**src/rtl/simd_mem_pkg.sv**
```systemverilog
// Shared types and line/word geometry for the SIMD line-to-word memory bridge.
package simd_mem_pkg;

  typedef enum logic [1:0] {
    IDLE  = 2'd0,
    WRITE = 2'd1,
    READ  = 2'd2,
    DONE  = 2'd3
  } mem_state_t;

  localparam int LINE_WORDS  = 8;
  localparam int LINE_BITS   = 256;
  localparam int LINE_ADDR_W = 14;
  localparam int WORD_ADDR_W = 17;
  localparam int BE_LINE_W   = 32;
  localparam int WORD_W      = 32;
  localparam int BEAT_W      = 3;

endpackage

```
**src/rtl/simd_mem_bridge_if.sv**
```systemverilog
// Processor-side line port plus memory-side word port of the bridge.
interface simd_mem_bridge_if;
  import simd_mem_pkg::*;

  logic [LINE_ADDR_W-1:0] address_RAM;
  logic [BE_LINE_W-1:0]   byteena_RAM;
  logic [LINE_BITS-1:0]   writeData_RAM;
  logic                   rden_RAM;
  logic                   wren_RAM;
  logic [LINE_BITS-1:0]   readData_RAM;
  logic                   mem_stall;
  logic [WORD_ADDR_W-1:0] mem_addr;
  logic [WORD_W-1:0]      mem_wdata;
  logic [3:0]             mem_byteen;
  logic                   mem_wren;
  logic                   mem_rden;
  logic [WORD_W-1:0]      mem_rdata;

  modport slave (
    input  address_RAM, byteena_RAM, writeData_RAM, rden_RAM, wren_RAM, mem_rdata,
    output readData_RAM, mem_stall, mem_addr, mem_wdata, mem_byteen, mem_wren, mem_rden
  );

  modport master (
    output address_RAM, byteena_RAM, writeData_RAM, rden_RAM, wren_RAM, mem_rdata,
    input  readData_RAM, mem_stall, mem_addr, mem_wdata, mem_byteen, mem_wren, mem_rden
  );

endinterface

```
**src/rtl/mem_ret_pipe.sv**
```systemverilog
// Delays {valid, beat index} of each issued read by the memory latency so the
// returning word can be steered into the right slot of the line buffer.
module mem_ret_pipe
  import simd_mem_pkg::*;
#(
  parameter int READ_LATENCY = 1
) (
  input  logic              clk,
  input  logic              reset,
  input  logic              in_valid,
  input  logic [BEAT_W-1:0] in_idx,
  output logic              ret_we,
  output logic [BEAT_W-1:0] ret_idx
);

  logic [READ_LATENCY-1:0]             valid_q, valid_d;
  logic [READ_LATENCY-1:0][BEAT_W-1:0] idx_q, idx_d;

  always_comb begin
    valid_d    = valid_q;
    idx_d      = idx_q;
    valid_d[0] = in_valid;
    idx_d[0]   = in_idx;
    for (int i = 1; i < READ_LATENCY; i++) begin
      valid_d[i] = valid_q[i-1];
      idx_d[i]   = idx_q[i-1];
    end
  end

  always_ff @(posedge clk or posedge reset) begin
    if (reset) begin
      valid_q <= '0;
      idx_q   <= '0;
    end else begin
      valid_q <= valid_d;
      idx_q   <= idx_d;
    end
  end

  assign ret_we  = valid_q[READ_LATENCY-1];
  assign ret_idx = idx_q[READ_LATENCY-1];

endmodule

```
**src/rtl/simd_mem_bridge.sv**
```systemverilog
// Splits 256-bit line reads/writes into eight 32-bit word beats, stalling the
// processor until the whole line has been transferred.
module simd_mem_bridge
  import simd_mem_pkg::*;
#(
  parameter int READ_LATENCY = 1
) (
  input  logic               clk,
  input  logic               reset,
  simd_mem_bridge_if.slave   bus
);

  mem_state_t             state_q, state_d;
  logic [BEAT_W:0]        issue_q, issue_d;
  logic [BEAT_W-1:0]      ret_q, ret_d;
  logic [LINE_ADDR_W-1:0] line_q, line_d;
  logic [BE_LINE_W-1:0]   be_q, be_d;
  logic [LINE_BITS-1:0]   wdata_q, wdata_d;
  logic [LINE_BITS-1:0]   buf_q, buf_d;
  logic [LINE_BITS-1:0]   rdline_q, rdline_d;

  logic                   stall_c;
  logic [WORD_ADDR_W-1:0] addr_c;
  logic [WORD_W-1:0]      wdata_c;
  logic [3:0]             byteen_c;
  logic                   wren_c;
  logic                   rden_c;
  logic                   ret_we;
  logic [BEAT_W-1:0]      ret_idx;

  mem_ret_pipe #(.READ_LATENCY(READ_LATENCY)) u_ret_pipe (
    .clk      (clk),
    .reset    (reset),
    .in_valid (rden_c),
    .in_idx   (issue_q[BEAT_W-1:0]),
    .ret_we   (ret_we),
    .ret_idx  (ret_idx)
  );

  always_comb begin
    state_d  = state_q;
    issue_d  = issue_q;
    ret_d    = ret_q;
    line_d   = line_q;
    be_d     = be_q;
    wdata_d  = wdata_q;
    buf_d    = buf_q;
    rdline_d = rdline_q;
    stall_c  = 1'b0;
    addr_c   = '0;
    wdata_c  = '0;
    byteen_c = '0;
    wren_c   = 1'b0;
    rden_c   = 1'b0;

    case (state_q)
      IDLE: begin
        issue_d = '0;
        ret_d   = '0;
        // A write takes priority; a simultaneous read strobe is discarded.
        if (bus.wren_RAM) begin
          stall_c = 1'b1;
          line_d  = bus.address_RAM;
          be_d    = bus.byteena_RAM;
          wdata_d = bus.writeData_RAM;
          state_d = WRITE;
        end else if (bus.rden_RAM) begin
          stall_c = 1'b1;
          line_d  = bus.address_RAM;
          state_d = READ;
        end
      end
      WRITE: begin
        stall_c  = 1'b1;
        addr_c   = {line_q, issue_q[BEAT_W-1:0]};
        wdata_c  = wdata_q[{issue_q[BEAT_W-1:0], 5'd0} +: WORD_W];
        byteen_c = be_q[{issue_q[BEAT_W-1:0], 2'd0} +: 4];
        // Empty beats still take their slot so write latency never varies.
        wren_c   = |byteen_c;
        issue_d  = issue_q + 1'b1;
        if (issue_q[BEAT_W-1:0] == 3'd7) state_d = DONE;
      end
      READ: begin
        stall_c = 1'b1;
        if (!issue_q[BEAT_W]) begin
          rden_c  = 1'b1;
          addr_c  = {line_q, issue_q[BEAT_W-1:0]};
          issue_d = issue_q + 1'b1;
        end
        if (ret_we) begin
          buf_d[{ret_idx, 5'd0} +: WORD_W] = bus.mem_rdata;
          ret_d = ret_q + 1'b1;
          // Publish the line only once complete so readData_RAM never shows a mix.
          if (ret_q == 3'd7) begin
            rdline_d = buf_d;
            state_d  = DONE;
          end
        end
      end
      DONE: state_d = IDLE;
      default: state_d = IDLE;
    endcase
  end

  always_ff @(posedge clk or posedge reset) begin
    if (reset) begin
      state_q  <= IDLE;
      issue_q  <= '0;
      ret_q    <= '0;
      line_q   <= '0;
      be_q     <= '0;
      wdata_q  <= '0;
      buf_q    <= '0;
      rdline_q <= '0;
    end else begin
      state_q  <= state_d;
      issue_q  <= issue_d;
      ret_q    <= ret_d;
      line_q   <= line_d;
      be_q     <= be_d;
      wdata_q  <= wdata_d;
      buf_q    <= buf_d;
      rdline_q <= rdline_d;
    end
  end

  assign bus.readData_RAM = rdline_q;
  assign bus.mem_stall    = stall_c;
  assign bus.mem_addr     = addr_c;
  assign bus.mem_wdata    = wdata_c;
  assign bus.mem_byteen   = byteen_c;
  assign bus.mem_wren     = wren_c;
  assign bus.mem_rden     = rden_c;

endmodule

```
**src/flat_wrapper.sv**
```systemverilog
// flat-port wrapper written by rule: the top's interface ports become plain ports
module simd_mem_bridge_flat import simd_mem_pkg::*;
#(
  parameter int READ_LATENCY = 1
)
  (clk, reset, bus_address_RAM, bus_byteena_RAM, bus_writeData_RAM, bus_rden_RAM, bus_wren_RAM, bus_mem_rdata, bus_readData_RAM, bus_mem_stall, bus_mem_addr, bus_mem_wdata, bus_mem_byteen, bus_mem_wren, bus_mem_rden);
  simd_mem_bridge_if bus_i ();
  input  logic clk;
  input  logic reset;
  input wire logic [$bits(bus_i.address_RAM)-1:0] bus_address_RAM;
  input wire logic [$bits(bus_i.byteena_RAM)-1:0] bus_byteena_RAM;
  input wire logic [$bits(bus_i.writeData_RAM)-1:0] bus_writeData_RAM;
  input wire logic [$bits(bus_i.rden_RAM)-1:0] bus_rden_RAM;
  input wire logic [$bits(bus_i.wren_RAM)-1:0] bus_wren_RAM;
  input wire logic [$bits(bus_i.mem_rdata)-1:0] bus_mem_rdata;
  output wire logic [$bits(bus_i.readData_RAM)-1:0] bus_readData_RAM;
  output wire logic [$bits(bus_i.mem_stall)-1:0] bus_mem_stall;
  output wire logic [$bits(bus_i.mem_addr)-1:0] bus_mem_addr;
  output wire logic [$bits(bus_i.mem_wdata)-1:0] bus_mem_wdata;
  output wire logic [$bits(bus_i.mem_byteen)-1:0] bus_mem_byteen;
  output wire logic [$bits(bus_i.mem_wren)-1:0] bus_mem_wren;
  output wire logic [$bits(bus_i.mem_rden)-1:0] bus_mem_rden;
  assign bus_i.address_RAM = bus_address_RAM;
  assign bus_i.byteena_RAM = bus_byteena_RAM;
  assign bus_i.writeData_RAM = bus_writeData_RAM;
  assign bus_i.rden_RAM = bus_rden_RAM;
  assign bus_i.wren_RAM = bus_wren_RAM;
  assign bus_i.mem_rdata = bus_mem_rdata;
  assign bus_readData_RAM = bus_i.readData_RAM;
  assign bus_mem_stall = bus_i.mem_stall;
  assign bus_mem_addr = bus_i.mem_addr;
  assign bus_mem_wdata = bus_i.mem_wdata;
  assign bus_mem_byteen = bus_i.mem_byteen;
  assign bus_mem_wren = bus_i.mem_wren;
  assign bus_mem_rden = bus_i.mem_rden;
  simd_mem_bridge #(.READ_LATENCY(READ_LATENCY)) u_core (.clk(clk), .reset(reset), .bus(bus_i));
endmodule
```
**config.mk**
```make
export PLATFORM = ihp-sg13g2
export DESIGN_NAME = simd_mem_bridge_flat
export DESIGN_NICKNAME = d
export VERILOG_FILES = /design/src/rtl/simd_mem_pkg.sv /design/src/rtl/simd_mem_bridge_if.sv /design/src/rtl/mem_ret_pipe.sv /design/src/rtl/simd_mem_bridge.sv /design/src/flat_wrapper.sv
export SDC_FILE = /design/constraint.sdc
export NUM_CORES = 2
export LEC_CHECK = 0
export CAP_MARGIN = 20
export CORE_UTILIZATION = 35
export DETAILED_ROUTE_END_ITERATION = 10
export DONT_BUFFER_PORTS = 1
export GPL_TIMING_DRIVEN = 0
export HOLD_SLACK_MARGIN = 0.12
export PLACE_DENSITY = 0.5
export RECOVER_POWER = 50
export SKIP_LAST_GASP = 1
export SLEW_MARGIN = 40
export SYNTH_ARGS = -nofsm -noshare
export SYNTH_HDL_FRONTEND = slang
export SYNTH_SLANG_ARGS = --single-unit
```
**constraint.sdc**
```tcl
create_clock -name clk -period 16.4 [get_ports clk]
set_input_delay 3.28 -clock clk [delete_from_list [all_inputs] [get_ports clk]]
set_output_delay 3.28 -clock clk [all_outputs]
set_load 0.02 [all_outputs]
```
## Yosys cells after proc, flatten, opt, wreduce, memory -nomap -nowiden

Cells that the tools add are included.

- Equality and inequality tests: 10
- Multiplexer cells: 23
- Shift-type cells: 4
- Add/subtract/negate cells: 3
- Reduce and logical (&&, ||, !) cells: 13

Operators with widths:

| cell | number |
|---|---|
| bitwise mux 256 bit | 1 |
| variable shift 32 x 10 -> 256 bit (first input constant) | 1 |
| indexed part select 256 x 9 -> 32 bit | 1 |
| indexed part select 32 x 10 -> 256 bit | 1 |
| case mux 17 bit (2 select lines) | 1 |
| two-way mux 32 bit | 1 |
| indexed part select 32 x 6 -> 4 bit | 1 |
| two-way mux 14 bit | 2 |
| two-way mux 17 bit | 1 |
| case mux 4 bit (3 select lines) | 1 |
| two-way mux 2 bit | 5 |
| negation 8 -> 10 bit | 1 |
| AND reduction 2 bit | 5 |
| two-way mux 4 bit | 2 |
| case mux 2 bit (4 select lines) | 1 |
| equality test 3 bit (second input constant) | 2 |
| case mux 3 bit (2 select lines) | 1 |
| two-way mux 1 bit | 5 |
| adder 4 x 1 -> 4 bit (second input constant) | 1 |
| equality test 2 bit (second input constant) | 2 |
| inequality test 2 x 1 -> 1 bit (second input constant) | 2 |
| inequality test 2 bit (second input constant) | 2 |
| AND reduction 4 bit | 1 |
| nonzero test 2 bit | 2 |
| 10 further kinds | 10 |

- Flip-flop bits (word level): 827
- Output and inout port bits: 312
- Word-level logic and storage cells: 64

## Depth between registers and ports, before layout

- Word-level depth: 4
- Mapped depth: 9
- Mapped depth without buffers: 4

## By module

From an unflattened synthesis, not the netlist that was laid out.

- Cell total of the unflattened synthesis: 2431
- Area total of the unflattened synthesis: 68678.5 µm²

Modules (own cells, without submodules):

| module | seq. area each (µm²) | area an instance (µm²) | times used | cells an instance |
|---|---|---|---|---|
| simd_mem_bridge | 40317.8 | 68475.3 | 1 | 2426 |
| mem_ret_pipe | 196.0 | 203.2 | 1 | 5 |

## Worst setup path after synthesis

No wires, ideal clock.

- Path type: input to output
- Start: input bus_wren_RAM
- End: output bus_mem_stall
- Cell stages on the path: 2
- Arrival: 3.492 ns
- Slack: 9.628 ns
- Buffers on the path: 0
- Path through: nor2_1 > a21oi_1

- Longest elaborated chain between the ends: 2

RTL lines:

| item | line | RTL |
|---|---|---|
| start, declared | flat_wrapper.sv:14 | `input wire logic [$bits(bus_i.wren_RAM)-1:0] bus_wren_RAM;` |
| two-way mux 1 bit | simd_mem_bridge.sv:61 | `if (bus.wren_RAM) begin` |
| case mux 1 bit (2 select lines) | simd_mem_bridge.sv:56 | `case (state_q)` |
| end, declared | flat_wrapper.sv:17 | `output wire logic [$bits(bus_i.mem_stall)-1:0] bus_mem_stall;` |

Every way passes these cells.

## Worst setup path in the final report

Ends and elaborated chain as after synthesis.

==> results.txt <==
* Post-Synthesis Cell Area: 68500 µm²
* Type of destination of the critical path: primary output
- Max Buffers Root-to-Sink: 3
- Switching Power: around 1.5 mW
- The average instance in the mapped netlist occupies around 28 µm².
- Launching point of the worst reg2reg path: u_core.state_q[0]
- After synthesis, the most frequently instantiated cells are 1078 x mux2_1, 827 x dfrbpq_1, 72 x mux4_1.
* Count of endpoints failing setup in the final report: 0
- For the pin with the worst max-slew slack, the measured transition is between 500 and 600 ps.
* Wirelength, routed: 173 mm
* Failing checks: fanout limit
* Period minus WS final: just under 7000 ps
- The congestion estimate from routability-driven global placement came to 0.583.
* Ordered list of cells on the worst path: nor2_1, a21oi_1
- The internal portion of the total power is between 5 and 6 mW.
- Of all nets on the critical path, the largest fanout is 4.
- Post-DRT Antenna Nets: 0
* Synthesis Warnings: 1
* Clock tree from TritonCTS: done
- In the final layout, the share of cells above drive strength 1 is 9.42%.
- IO Port Bufs: 0
* Max-slew violations: 0
* Die Outline Area: approximately 230000 µm²
- After clock tree synthesis, the clock-pin slew on the worst setup and hold paths is 30 ps.
- Number of sinks on the clock net: 827
* Synth Flop Type: dfrbpq_1
- Before CTS, the worst setup slack after placement is 9500 ps.
- Worst Path Arrival: approximately 3600 ps
* Worst IR drop on VDD: 0.00183 V
- The first global-routing pass estimated 234 mm of wire.
- At the end of the flow, the number of nets in the layout was 3176.
- All-Layer GR Usage: 9.57%
- Vias in the first global route: 23249
- Remaining DRCs: 0
* Row cnt: 116
* Crit path kind: input port to primary output
- Clock network power share: 24.9%
* Yosys reg bits: between 800 and 900
- In this run, the number of DRC markers left after iteration 0 of detailed routing was 900.
- For this run, global-route usage on Metal2 was measured as 22.4%.
- After clock tree synthesis, the setup repair step added 0 buffers.
* Pin count of the biggest net entering global routing: 17
* Post-cts sizing count: 0
* Number of fill cells in the layout: 11045
- The startpoint identified for the worst hold timing path is u_core.issue_q[0].
- Share of the clock period used by the worst path: 42.1%
- Reported leakage power: about 8000 nW
- Die Y-Extent: 477 µm
* Sequential fraction of the synthesis area: 59.2%
- The HPWL after detailed placement is 140 mm.
- Metal3 routing resource usage after global routing: 16.3%
- Static timing analysis puts the maximum clock frequency at 145 MHz.
* Number of buffers created by CTS: 121
* Metal4 Use GR: 0.155%
* Unrepaired setup endpoints after global routing: false
- Adding up every negative setup slack in the final design gives 0 ps.
* Well Taps: 0
- Grt peak-use layer: Metal2
- Area added between synthesis and finish: 11.5%
- In the post-synthesis netlist, the cell with the most instances is mux2_1.
- Number of levels the H-tree was split into: 4
- Initial core utilization: between 30% and 40%
- In this run the power density over the cells is 92.9 nW/µm².
* Unique masters post-synth: 28
- Total vias in the final route: 20695
- Mean routed wirelength per cell: 60.7 µm
- Max-capacitance violation count: 0
* Fraction of power spent switching nets: 20.5%
* Number of hold buffers added after cts: 0
* Hold Fails Final Rpt: 0
* Relative slew slack: 77.5%
- Initial antenna violation count: 0
- Number of max-fanout violations in the final report: 1
* Portion of synthesized cell area occupied by the leading cell type: 59.2%
* Diode count: 0
* Largest clock skew in the final design: 13.7 ps
* Worst setup SP type: input port
* Kind of cell adding the most delay to the critical path: compound AO/OA/AOI/OAI gates
- Aggregate global routing overflow: 0
* Vias per Instance: 7.27
* Data required time at the worst endpoint: 13120 ps
- Clock Tree Root: buf_16
- In this design, the stage delay of the slowest critical-path cell is 300 ps.
- For the worst-skew pair, the clock arrives at the later sink with an insertion delay of roughly 370 ps.
- Core area: just under 200000 µm²
* Die extent in x: approximately 480 µm
- In the post-route analysis, the smallest setup slack over all paths is approximately 9500 ps.
- Number of iterations in the first detailed-routing pass: 4
- Ranked by total cell area, the synthesized netlist is headed by dfrbpq_1 59%, mux2_1 29%, mux4_1 4.0%, buf_16 1.9%, buf_8 1.4%.
* Power share of the combinational group: between 20 and 25%
- The critical path starts at bus_wren_RAM.
- I/O pin count: 650
- The cell count after synthesis came out at between 2000 and 2500.
* Net count after synthesis: 2741
- The slowest stage of the critical path belongs to the cell a21oi_1.
- The share of total power dissipated in sequential elements is 53.6%.
* Leading area contributor after synthesis: dfrbpq_1
* Result of the run: complete, but fails checks
- Path type of the worst min-delay path: flip-flop to flip-flop
- The number of buffers and inverters on the critical path is 0.
==> final timing paths <==
| check | cells after the start | endpoint | slack, ps |
|---|---|---|---|
| min reg2reg | 0 | u_core.u_ret_pipe.ret_idx[0] | 210 |
| max reg2reg | 13 | u_core.bus.readData_RAM[33] | 13510 |
| min in group asynchronous | 4 | u_core.bus.readData_RAM[242] | 3770 |
| max in group asynchronous | 7 | u_core.wdata_q[172] | 11570 |
| min | 0 | u_core.u_ret_pipe.ret_idx[0] | 210 |
| max | 2 | bus_mem_stall | 9500 |
==> cell families (layout without fill, tap and decap cells) <==
family | Yosys count | in the layout | synth area share, %
compound gates | 47 | 47 | 0.646
xor+xnor | 1 | 1 | 0.0212
buf+inv | 246 | 688 | 5.90
flops | 827 | 827 | 59.2
mux | 1150 | 1150 | 32.6
simple gates | 132 | 132 | 1.69
==> final cells by class <==
class                   count  area [µm²]  share of cell area [%]
multi-input cells        1330       23900                    31.3
inverters                   9        50.8                  0.0666
flip-flops and latches    827       40500                    53.1
plain buffers             237        3680                    4.82
clock buffers             130        5900                    7.73
repair buffers            312        2260                    2.97
==> registers in the layout, indices dropped and copies added (netlist names) <==
register                   count
u_core.wdata_q               256
u_core.buf_q                 256
u_core.u_ret_pipe.ret_idx      3
u_core.issue_q                 4
u_core.line_q                 14
u_core.be_q                   32
u_core.bus.readData_RAM      256
u_core.ret_q                   3
u_core.u_ret_pipe.ret_we       1
u_core.state_q                 2
==> metal layers <==
layer / vias up / routed length [µm] / part of all wire (%)
Metal5: - / 10 / 0.0058
Metal4: 4 / 1720 / 0.99
Metal2: 10247 / 89500 / 52
Metal1: 10245 / - / -
Metal3: 199 / 81400 / 47
==> placed cells by master, fill, tap and decap left out, drive strengths merged <==
cell type / netlist / routed
xnor2: 1 / 1
a221oi: 1 / 1
mux4: 72 / 72
dlygate4sd3: 0 / 1
buf: 237 / 678
or2: 1 / 1
nand2b: 36 / 36
a21oi: 36 / 36
nor2b: 26 / 26
and2: 7 / 7
a22oi: 6 / 6
nand3: 3 / 3
mux2: 1078 / 1078
o21ai: 4 / 4
dfrbpq: 827 / 827
nor4: 2 / 2
nor3: 3 / 3
nand2: 40 / 40
inv: 9 / 9
nor2: 14 / 14
==> power groups by stage <==
stage                     combinational (mW)  sequential (mW)  clock (mW)
after floorplan                         1.21             3.81           0
after global placement                  1.47             3.90           0
after detailed placement                1.55             3.82           0
after CTS                               1.56             3.80        1.77
after global routing                    1.63             3.84        1.84
final                                   1.52             3.80        1.77
==> stage by stage <==
| step | std cells | instance area, µm² | power (mW) | utilization, % | hold slack [ps] |
|---|---|---|---|---|---|
| 5_1_grt | 2845 | 76300 | 7.32 | 39.4 | 205 |
| 4_1_cts | 2844 | 76600 | 7.13 | 39.6 | 205 |
| 2_1_floorplan | 2403 | 68500 | 5.02 | - | 192 |
| 3_3_place_gp | 2403 | 68500 | 5.37 | 35.4 | 199 |
| 3_5_place_dp | 2714 | 70700 | 5.37 | 36.5 | 201 |
| 6_report | 2845 | 76300 | 7.09 | 39.4 | 205 |
(Power assumes the default switching activity.)
